## src/rtl/graph_point_plotter.sv

```systemverilog
// graph_point_plotter: consumer end of the 2D data-point stream.
// Buffers signed (x, y) points in a small FIFO, maps the FIFO head to screen
// space (arithmetic shift scale plus configurable origin, y axis pointing up),
// clips off-screen points and emits the rest as pixel write requests.
// A point marked pt_last produces a one-cycle frame_done pulse when it retires,
// whether it retires through a pixel handshake or through a clip.
module graph_point_plotter #(
    parameter int COORD_W    = 16,
    parameter int SCREEN_W   = 640,
    parameter int SCREEN_H   = 480,
    parameter int ADDR_W     = 19,
    parameter int FIFO_DEPTH = 4,
    parameter int CNT_W      = 16
) (
    input  logic                      clk,
    input  logic                      rst_n,
    input  logic                      pt_valid,
    output logic                      pt_ready,
    input  logic signed [COORD_W-1:0] pt_x,
    input  logic signed [COORD_W-1:0] pt_y,
    input  logic                      pt_last,
    input  logic        [3:0]         cfg_shift,
    input  logic signed [COORD_W-1:0] cfg_x_origin,
    input  logic signed [COORD_W-1:0] cfg_y_origin,
    output logic                      pix_valid,
    input  logic                      pix_ready,
    output logic        [9:0]         pix_x,
    output logic        [8:0]         pix_y,
    output logic        [ADDR_W-1:0]  pix_addr,
    output logic                      frame_done,
    output logic        [CNT_W-1:0]   plot_cnt,
    output logic        [CNT_W-1:0]   clip_cnt
);

    localparam int PTR_W = $clog2(FIFO_DEPTH);
    // Two guard bits: one for the add/subtract carry, one so the sign survives.
    localparam int EXT_W = COORD_W + 2;
    localparam logic signed [EXT_W-1:0] L_SCREEN_W = EXT_W'(SCREEN_W);
    localparam logic signed [EXT_W-1:0] L_SCREEN_H = EXT_W'(SCREEN_H);

    typedef struct packed {
        logic               last;
        logic [COORD_W-1:0] y;
        logic [COORD_W-1:0] x;
    } point_t;

    typedef enum logic {
        S_IDLE = 1'b0,
        S_EMIT = 1'b1
    } state_t;

    // ------------------------------------------------------------------
    // Input FIFO
    // ------------------------------------------------------------------
    point_t             r_mem [FIFO_DEPTH];
    logic [PTR_W-1:0]   r_wr_ptr;
    logic [PTR_W-1:0]   r_rd_ptr;
    logic [PTR_W:0]     r_count;
    logic               r_alive;

    logic               w_full;
    logic               w_empty;
    logic               w_push;
    logic               w_pop;
    point_t             w_head;

    assign w_full   = (r_count == (PTR_W+1)'(FIFO_DEPTH));
    assign w_empty  = (r_count == '0);
    // r_alive keeps pt_ready low while reset is held; space is judged only
    // from the registered count, so a same-cycle pop never frees a slot.
    assign pt_ready = r_alive && !w_full;
    assign w_push   = pt_valid && pt_ready;
    assign w_head   = r_mem[r_rd_ptr];

    // Point storage write port.
    // NOTE: the storage array has no reset; occupancy is tracked by r_count,
    // so stale entries are never observed and the array maps onto plain RAM.
    always_ff @(posedge clk) begin
        if (w_push) begin
            r_mem[r_wr_ptr] <= {pt_last, pt_y, pt_x};
        end
    end

    // FIFO pointers, occupancy and the out-of-reset flag.
    // NOTE: state registers use non-blocking assignments so every flop samples
    // the pre-edge values regardless of block evaluation order.
    always_ff @(posedge clk or negedge rst_n) begin
        if (!rst_n) begin
            r_wr_ptr <= '0;
            r_rd_ptr <= '0;
            r_count  <= '0;
            r_alive  <= 1'b0;
        end else begin
            r_alive <= 1'b1;
            if (w_push) r_wr_ptr <= r_wr_ptr + 1'b1;
            if (w_pop)  r_rd_ptr <= r_rd_ptr + 1'b1;
            unique case ({w_push, w_pop})
                2'b10:   r_count <= r_count + 1'b1;
                2'b01:   r_count <= r_count - 1'b1;
                default: r_count <= r_count;
            endcase
        end
    end

    // ------------------------------------------------------------------
    // Screen-space mapping of the FIFO head (config sampled at pop)
    // ------------------------------------------------------------------
    logic signed [COORD_W-1:0] w_hx_sh;
    logic signed [COORD_W-1:0] w_hy_sh;
    logic signed [EXT_W-1:0]   w_sx;
    logic signed [EXT_W-1:0]   w_sy;
    logic                      w_clip_pt;
    logic [ADDR_W-1:0]         w_addr;

    // >>> on a signed operand rounds toward minus infinity.
    assign w_hx_sh = $signed(w_head.x) >>> cfg_shift;
    assign w_hy_sh = $signed(w_head.y) >>> cfg_shift;

    assign w_sx = {{2{w_hx_sh[COORD_W-1]}}, w_hx_sh}
                + {{2{cfg_x_origin[COORD_W-1]}}, cfg_x_origin};
    // Screen rows grow downward while data y grows upward.
    assign w_sy = {{2{cfg_y_origin[COORD_W-1]}}, cfg_y_origin}
                - {{2{w_hy_sh[COORD_W-1]}}, w_hy_sh};

    assign w_clip_pt = w_sx[EXT_W-1] || (w_sx >= L_SCREEN_W)
                    || w_sy[EXT_W-1] || (w_sy >= L_SCREEN_H);

    // Only meaningful for in-range points, where the low bits hold the value.
    assign w_addr = ADDR_W'(w_sy[8:0]) * ADDR_W'(SCREEN_W) + ADDR_W'(w_sx[9:0]);

    // ------------------------------------------------------------------
    // Control FSM
    // ------------------------------------------------------------------
    state_t r_state;
    state_t w_state_nxt;
    logic   w_load;
    logic   w_clip;
    logic   w_hs;

    // State register.
    always_ff @(posedge clk or negedge rst_n) begin
        if (!rst_n) begin
            r_state <= S_IDLE;
        end else begin
            r_state <= w_state_nxt;
        end
    end

    // Next state, pop/load/clip decisions and pixel handshake detect.
    // NOTE: every output gets a default first so no path infers a latch.
    always_comb begin
        w_state_nxt = r_state;
        w_pop       = 1'b0;
        w_load      = 1'b0;
        w_clip      = 1'b0;
        w_hs        = 1'b0;
        unique case (r_state)
            S_IDLE: begin
                if (!w_empty) begin
                    w_pop = 1'b1;
                    if (w_clip_pt) begin
                        w_clip = 1'b1;
                    end else begin
                        w_load      = 1'b1;
                        w_state_nxt = S_EMIT;
                    end
                end
            end
            S_EMIT: begin
                if (pix_ready) begin
                    w_hs        = 1'b1;
                    w_state_nxt = S_IDLE;
                    // Back-to-back: the next head is judged in the same cycle.
                    if (!w_empty) begin
                        w_pop = 1'b1;
                        if (w_clip_pt) begin
                            w_clip = 1'b1;
                        end else begin
                            w_load      = 1'b1;
                            w_state_nxt = S_EMIT;
                        end
                    end
                end
            end
            default: w_state_nxt = S_IDLE;
        endcase
    end

    // ------------------------------------------------------------------
    // Pixel output register, frame delimiting and counters
    // ------------------------------------------------------------------
    logic [9:0]        r_pix_x;
    logic [8:0]        r_pix_y;
    logic [ADDR_W-1:0] r_pix_addr;
    logic              r_pix_last;
    logic              r_frame_done;
    logic [CNT_W-1:0]  r_plot_cnt;
    logic [CNT_W-1:0]  r_clip_cnt;

    // Capture the mapped pixel on load; it stays put until the next load.
    always_ff @(posedge clk or negedge rst_n) begin
        if (!rst_n) begin
            r_pix_x    <= '0;
            r_pix_y    <= '0;
            r_pix_addr <= '0;
            r_pix_last <= 1'b0;
        end else if (w_load) begin
            r_pix_x    <= w_sx[9:0];
            r_pix_y    <= w_sy[8:0];
            r_pix_addr <= w_addr;
            r_pix_last <= w_head.last;
        end
    end

    // Frame pulse and saturating plot/clip counters.
    always_ff @(posedge clk or negedge rst_n) begin
        if (!rst_n) begin
            r_frame_done <= 1'b0;
            r_plot_cnt   <= '0;
            r_clip_cnt   <= '0;
        end else begin
            r_frame_done <= (w_clip && w_head.last) || (w_hs && r_pix_last);
            if (w_hs && (r_plot_cnt != '1)) r_plot_cnt <= r_plot_cnt + 1'b1;
            if (w_clip && (r_clip_cnt != '1)) r_clip_cnt <= r_clip_cnt + 1'b1;
        end
    end

    assign pix_valid  = (r_state == S_EMIT);
    assign pix_x      = r_pix_x;
    assign pix_y      = r_pix_y;
    assign pix_addr   = r_pix_addr;
    assign frame_done = r_frame_done;
    assign plot_cnt   = r_plot_cnt;
    assign clip_cnt   = r_clip_cnt;

endmodule
```

## config.mk

```make
export PLATFORM = ihp-sg13g2
export DESIGN_NAME = graph_point_plotter
export DESIGN_NICKNAME = d
export VERILOG_FILES = /design/src/rtl/graph_point_plotter.sv
export SDC_FILE = /design/constraint.sdc
export NUM_CORES = 1
export LEC_CHECK = 0
export ABC_AREA = 1
export BUFFER_PORTS_ARGS = -buffer_cell sg13g2_buf_2
export CORE_MARGIN = 20
export CORE_UTILIZATION = 25
export CTS_BUF_LIST = sg13g2_buf_4
export DETAILED_ROUTE_END_ITERATION = 10
export GPL_TIMING_DRIVEN = 0
export PLACE_DENSITY = 0.5
export SLEW_MARGIN = 10
export SYNTH_ARGS = -nofsm -noshare
export SYNTH_HDL_FRONTEND = slang
export SYNTH_SLANG_ARGS = --single-unit
export TNS_END_PERCENT = 5
```

## constraint.sdc

```tcl
create_clock -name clk -period 2.7 [get_ports clk]
set_input_delay 0.135 -clock clk [delete_from_list [all_inputs] [get_ports clk]]
set_output_delay 0.135 -clock clk [all_outputs]
set_load 0.02 [all_outputs]
```

# Word level (Yosys, flattened, before mapping)
# Memory sizes are Yosys's and may differ from the RTL's.
# Index checks and enable logic that the tools add are counted.
totals:
  mem_count: 1
  inputBits: 73
  output_inout_bits: 73
  elab_cells: 64
  ff_bits: 81
  ram_bits: 132
classes:
  n_bitwise: 1
  addsub: 9
  n_eq_ne: 5
  mul: 1
  n_shift: 2
  muxes: 18
  magnitude_cmp: 2
  n_reduce_logical: 13
mem_list:
  columns: ["memory", "depth", "width", "read_ports", "rd_clocked_by_memory_dff", "write_ports", "line_no", "text"]
  rows:
  - ["r_mem", 4, 33, 1, 0, 1, "55", "point_t r_mem [FIFO_DEPTH];"]
ops:
  columns: ["operator", "count"]
  rows:
  - ["16-bit by 1-bit adder with 16-bit output (second input constant)", 2]
  - ["16-bit != test (second input constant)", 2]
  - ["16-bit by 4-bit >>> shifter with 16-bit output", 2]
  - ["19-bit by 10-bit adder with 19-bit output", 1]
  - ["16-bit by 16-bit adder with 17-bit output", 1]
  - ["17-bit by 10-bit greater-or-equal comparator with 1-bit output (second input constant)", 1]
  - ["17-bit by 11-bit greater-or-equal comparator with 1-bit output (second input constant)", 1]
  - ["16-bit by 16-bit subtractor with 17-bit output", 1]
  - ["1-bit two-way mux", 13]
  - ["9-bit by 3-bit multiplier with 12-bit output (second input constant)", 1]
  - ["1-bit case mux with 2 select lines", 4]
  - ["1-bit logical AND", 6]
  - ["3-bit case mux with 2 select lines", 1]
  - ["2-bit by 1-bit adder with 2-bit output (second input constant)", 2]
  - ["1-bit logical OR", 4]
  - ["3-bit by 1-bit adder with 3-bit output (second input constant)", 1]
  - ["3-bit == test (second input constant)", 1]
  - ["3-bit logical NOT", 1]
  - ["3-bit by 1-bit subtractor with 3-bit output (second input constant)", 1]
  - ["2-bit by 1-bit == test with 1-bit output (second input constant)", 1]
  - ["2-bit == test (second input constant)", 1]
  - ["2-bit nonzero test", 1]
  - ["1-bit logical NOT", 1]
  - ["1-bit inverter", 1]

# Logic depth before layout (Yosys ltp)
# Gate-level depths: netlist of run 1.
# An unclocked memory read counts as a cell.
logic_depth:
  ltp_word: 13
  ltp_mapped: 39
  ltp_nobuf: 37

# Worst setup path before layout of run 1
# No wires, ideal clock.
synth_timing:
  kind: "reg2reg"
  from: "register r_rd_ptr[0]"
  to: "register r_clip_cnt[11], in the netlist clip_cnt[11]"
  t_arrival_ps: 2858
  setup_ps: 120
  path_stages_with_launch: 37
  period_less_slack_ps: 2977
  n_path_buf: 5
  slack_ps: -277
  t_required_ps: 2580
  cell_sequence: "dfrbpq_1 buf_16 nand2_2 buf_8 buf_8 nor2_1 a21oi_1 nand3_1 nand3_1 nand3_1 nand3_1 a21oi_1 a21oi_2 o21ai_1 nand2_2 nand2_2 nand2_1 nand2_2 nand3_1 nand2_1 nand3_1 nand2_1 nand3_1 nand2_1 nand2_2 nand2_1 nand2_1 xnor2_1 nor2b_1 nand3_1 nor2_2 nand2_2 nand3_1 buf_4 buf_16 nand2_2 nand2_1"
synth_via:
  elab_chain_cells: 12
  elab_cells_between_ends: 15
  cone_classes: "add/sub: 2; order compare: 2; shift: 2; mux: 4; reduce/logical: 4; memory: 1"
synth_lines:
  columns: ["element", "line_no", "text"]
  rows:
  - ["start, declared", "57", "logic [PTR_W-1:0] r_rd_ptr;"]
  - ["start signal, assigned", "96", "if (w_pop) r_rd_ptr <= r_rd_ptr + 1'b1;"]
  - ["memory 4 x 33 bit (*)", null, null]
  - ["16-bit by 4-bit >>> shifter with 16-bit output", "116", "assign w_hx_sh = $signed(w_head.x) >>> cfg_shift;"]
  - ["16-bit by 16-bit adder with 17-bit output", "120", "+ {{2{cfg_x_origin[COORD_W-1]}}, cfg_x_origin};"]
  - ["17-bit by 11-bit greater-or-equal comparator with 1-bit output", "125", "assign w_clip_pt = w_sx[EXT_W-1] || (w_sx >= L_SCREEN_W)"]
  - ["1-bit logical OR", "125", null]
  - ["1-bit logical OR", "126", "|| w_sy[EXT_W-1] || (w_sy >= L_SCREEN_H);"]
  - ["1-bit logical OR (*)", "126", null]
  - ["1-bit two-way mux (*)", "161, 176", null]
  - ["1-bit two-way mux (*)", "159, 174", null]
  - ["1-bit two-way mux", "170", "if (pix_ready) begin"]
  - ["1-bit case mux with 2 select lines (*)", "157", "unique case (r_state)"]
  - ["1-bit logical AND (*)", "224", "if (w_clip && (r_clip_cnt != '1)) r_clip_cnt <= r_clip_cnt + 1'b1;"]
  - ["end signal, assigned", "224", null]
  - ["end, declared", "198", "logic [CNT_W-1:0] r_clip_cnt;"]
# Every way passes the cells marked *; elsewhere a longest branch is shown, timed or not.
# A chain may end at the register's enable or synchronous reset.

# Final worst setup path of run 1
layout_timing:
  from: "register r_rd_ptr[0]"
  to: "register r_pix_y[4], in the netlist pix_y[4]"
layout_via:
  elab_chain_cells: 11
  elab_cells_between_ends: 14
  cone_classes: "add/sub: 2; order compare: 2; shift: 2; mux: 4; reduce/logical: 3; memory: 1"
layout_lines:
  columns: ["element", "line_no", "text"]
  rows:
  - ["memory 4 x 33 bit (*)", null, null]
  - ["16-bit by 4-bit >>> shifter with 16-bit output", "116", null]
  - ["16-bit by 16-bit adder with 17-bit output", "120", null]
  - ["17-bit by 11-bit greater-or-equal comparator with 1-bit output", "125", null]
  - ["1-bit logical OR", "125", null]
  - ["1-bit logical OR (2 in series)", "126", null]
  - ["1-bit two-way mux", "161, 176", null]
  - ["1-bit two-way mux", "159, 174", null]
  - ["1-bit two-way mux", "170", null]
  - ["1-bit case mux with 2 select lines", "157", null]
  - ["end signal, assigned", "209", "r_pix_y <= w_sy[8:0];"]
  - ["end, declared", "193", "logic [8:0] r_pix_y;"]
# Marked as above.

==> results of run 1 <==
-- layout make-up --
cell class | count | area, um2 | share of cell area, %
plain buffers | 90 | 1030 | 3.61
clock buffers | 49 | 711 | 2.50
clock inverters | 21 | 129 | 0.453
inverters | 142 | 802 | 2.82
multi-input cells | 1239 | 11000 | 38.7
flip-flops and latches | 206 | 10100 | 35.5
tie cells | 133 | 965 | 3.40
repair buffers | 364 | 3680 | 13.0
-- power breakdown --
part,internal (mW),switching (mW)
logic,2.58,3.83
clock network,0.696,0.826
registers,5.51,0.363
total,8.79,5.02
-- routing by layer --
metal   GRT usage, %  share of wire, %
Metal5             0             0.055
Metal4         0.247               3.8
Metal3          12.0                47
Metal2          16.4                49
-- cells in the final DEF (no fill, tap or decap), types with 8 or more instances in the layout --
master	n
buf_1	214
dlygate4sd3_1	35
nand3_1	229
xnor2_1	46
buf_2	165
nand2_2	51
a21oi_2	16
nor2b_1	26
buf_8	22
inv_2	8
nand2b_1	21
nand2_1	390
or2_1	10
nor2_2	26
dfrbpq_1	205
nand4_1	19
a21oi_1	32
o21ai_1	199
nor2_1	120
buf_16	10
tiehi	133
a22oi_1	12
inv_1	151
xor2_1	24
buf_4	57
-- what timing repair did --
| action | 4_1_cts | 5_1_grt |
|---|---|---|
| hold endpoints to repair | 131 | 0 |
| endpoints found under the setup margin | 50 | 50 |
| pin swaps | 38 | 42 |
| resized for setup | 71 | 30 |
| hold buffers | 35 | 0 |
| setup buffers | 78 | 27 |
-- path summary, 6_finish.rpt --
path,startpoint,end,slack [ps],cells after the start
max,r_rd_ptr[0],pix_y[4],-1010,42
min,pt_valid,r_wr_ptr[0],50,3
max reg2reg,r_rd_ptr[0],pix_y[4],-1010,42
min reg2reg,pix_addr[10],pix_addr[10],290,2
max in group asynchronous,rst_n,clip_cnt[10],1880,4
min in group asynchronous,rst_n,plot_cnt[13],160,2
-- sequential cells by signal, indices dropped and copies added (netlist names), 2 cells and up --
signal,count
pix_y,9
pix_addr,12
plot_cnt,16
r_count,3
r_rd_ptr,2
pix_x,10
r_wr_ptr,2
r_mem,132
clip_cnt,16
-- cells by family (layout without fill, tap and decap cells) --
| family | count (synthesis) | in the layout | share of synthesized area (%) |
|---|---|---|---|
| AO/OA/AOI/OAI | 259 | 259 | 10.5 |
| buffers and inverters | 232 | 666 | 7.56 |
| XOR/XNOR | 70 | 70 | 4.49 |
| AND/OR/NAND/NOR | 910 | 910 | 32.8 |
| flip-flops | 206 | 206 | 44.6 |
| other | 1 | 133 | 0.0321 |
-- critical path: cells and delay by family, from the launching register on --
family,cells,cell delay (ps)
and+or+nand+nor,20,1610
DFF,1,230
buffers and inverters,19,1500
AOI/OAI and AO/OA,2,150
xor gates and xnor gates,1,100
-- per-stage QoR --
| step | setup WS, ps | hold WS (ps) | std cells | power [mW] |
|---|---|---|---|---|
| finish | -1010 | 49.4 | 2244 | 13.8 |
| global route | -1380 | 7.82 | 2244 | 14.8 |
| CTS | -982 | 17.9 | 2218 | 13.6 |
| detailed placement | -2130 | 279 | 2036 | 11.6 |
| global placement | -1060 | 278 | 1953 | 11.4 |
| floorplan | -214 | 217 | 1810 | 10.0 |
==> out/qor.yml, run 1 <==
worst_setup_path:
  crit_type: "reg2reg"
  endpoint_kind: "flip-flop"
  cp_max_fo: 8
  arrival_ps: 3990
  crit_path_max_incr_delay_ps: 230
  slowest_stage: "dfrbpq_2"
  crit_top_cell: "buf_1"
  required_ps: 2980
  startpoint_type: "flip-flop"
yosys:
  synthesis.area_um2: 22600
  synthCells: 1678
  ys_types: 29
  synth.most_common_cell: "nand2_1"
  synthTopCellsByArea: "dfrbpq_1 (45%), nand2_1 (13%), nand3_1 (9.2%)"
  synth_area_leader_cell: "dfrbpq_1"
  synth.avg_cell_area_um2: 13.5
  dominantRegCellSynth: "dfrbpq_1"
  netlist.area_leader.share_pct: 44.6
  yosysSeqAreaShare_pct: 44.6
  yosysWarnings: 1
  synth-seq-cells: 206
  synthTopCellsByCount: "nand2_1 (406), nand3_1 (229), dfrbpq_1 (206), o21ai_1 (199), inv_1 (139)"
clock_network:
  root_buffer: "buf_4"
  cts_tree: "built"
  path_clk_slew_ps: 50
  clk_latency_ps: 430
  clk_path_buf_depth: 3
  cts_made_buffers: 48
  htree_levels: 3
  clock-sinks: 206
placed_design:
  port_buffers: 143
  placed_area_um2: 25500
  dpl.hpwl_mm: 51.4
  routabilityCongestion: 0.514
outcome:
  status: "finished, violations left"
  failed_checks: "setup timing"
grt:
  first_global_vias: 12760
  antenna_found_initial: 0
  grt_pass1_wl_mm: 94.0
  overflow: 0
  grt_usage_pct: 7.07
  grt_max_degree: 9
timing:
  finalHoldViolCount: 0
  worstMarginPinSlew_ps: 380
  layout_setup_ws_ps: -1010
  slew_headroom_pct: 84.9
  finalMaxSlewViolations: 0
  worst_clock_skew_ps: 40.5
  tns_ps: -47920
  setup_viol_count_final: 50
  rsz0062_at_grt: "true"
  period_share_pct: 138
  timing.final.crit_period_ps: 3710
  fanout_violations: 0
  max_freq_mhz: 269
die:
  die_area_um2: 116000
  initial_utilization_pct: 25.6
  coreArea_um2: 88600
  fp-row-count: 78
  taps: 0
  fp.dieH_um: 341
  ios: 146
  die_x_um: 341
worst_hold_path:
  hp-class: "in2reg"
layout:
  nets: 2297
  post_route_cells_drive_above_1_share_pct: 16.2
  syn2layout_area_growth_pct: 25.5
  fin_util_pct: 32.1
  fin_area_um2: 28400
  n_antenna_cell: 0
  fill_cells: 6086
pwr:
  pwr_density_cell_nw_per_um2: 486
  vdd_drop_max_uv: 9790
  leakage_nw: 3860
routing:
  vias: 12600
  drt_iter0_drc: 582
  metal4_wirelength_mm: 2.43
  routed_via_density: 5.61
  dr_wl_metal3_mm: 30.0
  drtPass1Iterations: 5
  drt.antenna.violating_nets: 0
  drc: 0
  wl_mm: 64.0
  drt-metal2-wl_mm: 31.6
  wl_per_cell_um: 28.5
job:
  drv_cap: 0
(Power assumes the default switching activity.)
==> inputs of run 2 (changes only) <==
Settings changed: ABC_AREA 1 to 0, PLACE_DENSITY 0.5 to 0.49.
==> out/qor.yml, run 2 <==
placed_design:
  pre_cts_ws_ps: -3100  # -967 ps
  dpl.hpwl_mm: 53.4  # +3.8%
  dpl.cell_count: 1829  # -10%
  routabilityCongestion: 0.499  # -2.9%
  port_buffers: 130  # -9.1%
worst_setup_path:
  crit_type: "reg2reg"
  ff2ff_setup_slack_ps: -1270  # -250 ps
  cp_max_fo: 8  # unchanged
  r2r_cells: 30  # -29%
  crit_top_cell: "buf_16"
  startpoint_type: "flip-flop"
  arrival_ps: 4260  # +270 ps
  required_ps: 2990  # about the same
  slowest_stage: "dfrbpq_2"
  endpoint_kind: "flip-flop"
  path_buf_inv: 15  # -4
  crit_path_max_incr_delay_ps: 250  # +20 ps
  r2r_end: "pix_x[5]"
  crit_family: "buffers and inverters"
  r2r_start: "r_rd_ptr[1]"
timing:
  layout_setup_ws_ps: -1270  # -253 ps
  rsz0062_at_grt: "true"
  setup_viol_count_final: 50  # unchanged
  fanout_violations: 0  # unchanged
  timing.final.crit_period_ps: 3970  # +253 ps
  finalMaxSlewViolations: 0  # unchanged
  max_freq_mhz: 252  # -6.4%
  finalHoldViolCount: 0  # unchanged
  slew_headroom_pct: 85.4  # +0.50 points
  worstMarginPinSlew_ps: 367  # -12.5 ps
  worst_clock_skew_ps: 29.0  # -11.5 ps
  period_share_pct: 147  # +9.4 points
routing:
  drc: 0  # unchanged
  wl_mm: 65.7  # +2.6%
  drt.antenna.violating_nets: 0  # unchanged
  drtPass1Iterations: 4  # -1
  wl_per_cell_um: 33.1  # +16%
  routed_via_density: 6.06  # +8.0%
  drt_iter0_drc: 497  # -15%
  vias: 12024  # -4.6%
pwr:
  leakage_nw: 4690  # +21%
  vdd_drop_max_uv: 11400  # +17%
  pwr_density_cell_nw_per_um2: 566  # +16%
yosys:
  dominantRegCellSynth: "dfrbpq_1"
  yosysSeqAreaShare_pct: 38.5  # -6.1 points
  synth-seq-cells: 206  # unchanged
  synth_area_leader_cell: "dfrbpq_1"
  synth.most_common_cell: "mux2_1"
  synthesis.area_um2: 26200  # +16%
  netlist.area_leader.share_pct: 38.5  # -6.1 points
  synthTopCellsByCount: "mux2_1 (256), dfrbpq_1 (206), nand2_1 (111), buf_1 (110), o21ai_1 (91)"
  ys_types: 37  # +28%
  synthCells: 1484  # -12%
  synthTopCellsByArea: "dfrbpq_1 (38%), mux2_1 (18%), mux4_1 (7.1%)"
  synth.avg_cell_area_um2: 17.7  # +31%
  yosysWarnings: 1  # unchanged
layout:
  layout.cells.non_filler: 1983  # -12%
  syn2layout_area_growth_pct: 19.9
  final_common_cell: "mux2_1"
  largest_register_ffs: 132  # unchanged
  nets: 2035  # -11%
  n_antenna_cell: 0  # unchanged
  final_cell_mix: "mux2_1 (254), dfrbpq_1 (204), buf_1 (195), buf_2 (173), tiehi (133)"
  fill_cells: 6985  # +15%
  post_route_cells_drive_above_1_share_pct: 15.8  # -0.44 points
  top_register: "r_mem"
job:
  drv_cap: 0  # unchanged
clock_network:
  path_clk_slew_ps: 50  # about the same
  clk_latency_ps: 440  # about the same
  cts_made_buffers: 49  # +2.1%
  root_buffer: "buf_4"
  clock-sinks: 206  # unchanged
  htree_levels: 3  # unchanged
  cts_tree: "built"
  clk_path_buf_depth: 3  # unchanged
die:
  die_x_um: 364  # +6.8%
  initial_utilization_pct: 25.3  # -0.31 points
  taps: 0  # unchanged
  fp.dieH_um: 364  # +6.8%
  coreArea_um2: 104000  # +17%
  fp-row-count: 85  # +9.0%
  ios: 146  # unchanged
  die_area_um2: 133000  # +14%
grt:
  first_global_vias: 12853  # +0.73%
  grt_max_degree: 9  # unchanged
  antenna_found_initial: 0  # unchanged
  grt_usage_pct: 6.42  # -0.65 points
  overflow: 0  # unchanged
  grt_pass1_wl_mm: 96.6  # +2.8%
outcome:
  status: "finished, violations left"
  failed_checks: "setup timing"
worst_hold_path:
  hp-class: "in2reg"
  hold_start: "cfg_x_origin[3]"
  min_to: "pix_x[3]"
  min_path_cells: 4  # +1
## run 2: layout make-up
cell class	count	area, um2	area share, %
Sequential cell	206	10100	32.1
Clock buffer	49	711	2.26
Multi-Input combinational cell	1065	14100	44.8
Timing Repair Buffer	296	3310	10.5
Clock inverter	23	160	0.507
Tie cell	133	965	3.07
Inverter	41	223	0.709
Buffer	170	1920	6.11
## run 2: cells by family after synthesis
kind of cell | after synthesis | share of synthesized area [%]
buf+inv | 212 | 7.96
xor+xnor | 89 | 4.92
simple gates | 451 | 15.1
mux | 305 | 24.8
compound gates | 220 | 8.72
other cells | 1 | 0.0277
flops | 206 | 38.5
## run 2: worst reg2reg max path: cells and delay by family, from the launching register on
kind	cells	stage delay, ps
flops	1	250
mux	3	450
buf+inv	15	1510
compound gates	9	1160
simple gates	3	450
## run 2: power by group
part / internal, mW / total [mW] / switching, mW
registers: 5.63 / 6.18 / 0.554
logic: 5.10 / 10.1 / 5.00
clock network: 0.708 / 1.55 / 0.842
## run 2: per-stage QoR
stage	instance area [um2]	hold slack [ps]	power [mW]	utilization (%)	TNS (ps)
6_report	31500	82.6	17.8	30.3	-59170
2_1_floorplan	27300	232	13.4	-	-19030
4_1_cts	31300	7.68	17.8	30.1	-63540
3_5_place_dp	29000	277	15.9	27.9	-140010
3_3_place_gp	28400	274	15.4	27.4	-67750
5_1_grt	31500	22.1	19.1	30.3	-74850
## run 2: timing repair
| item | in CTS | in global routing |
|---|---|---|
| cloned | 0 | 0 |
| setup buffers | 29 | 17 |
| hold buffers | 36 | 1 |
| pin swaps | 25 | 23 |
| setup endpoints to repair | 50 | 50 |
| hold endpoints to repair | 138 | 1 |
| resized for setup | 90 | 8 |
## run 2: worst max path at each step
| stage | from | endpoint | slack, ps | cells after the start |
|---|---|---|---|---|
| after global placement | r_rd_ptr[1] | r_pix_last | -1460 | 24 |
| final | r_rd_ptr[1] | pix_x[5] | -1270 | 30 |
| after CTS | r_rd_ptr[1] | pix_addr[9] | -1360 | 31 |
| after detailed placement | r_rd_ptr[0] | pix_x[5] | -3100 | 30 |
| after floorplan | r_rd_ptr[1] | pix_x[1] | -440 | 26 |
| after global routing | r_rd_ptr[1] | pix_addr[8] | -1590 | 30 |
## run 2: per-layer routing
| layer | GRT usage (%) | routed length, um |
|---|---|---|
| Metal2 | 14.7 | 32900 |
| Metal3 | 11.2 | 31300 |
| Metal4 | 0.109 | 1430 |
| Metal5 | 0 | 34 |
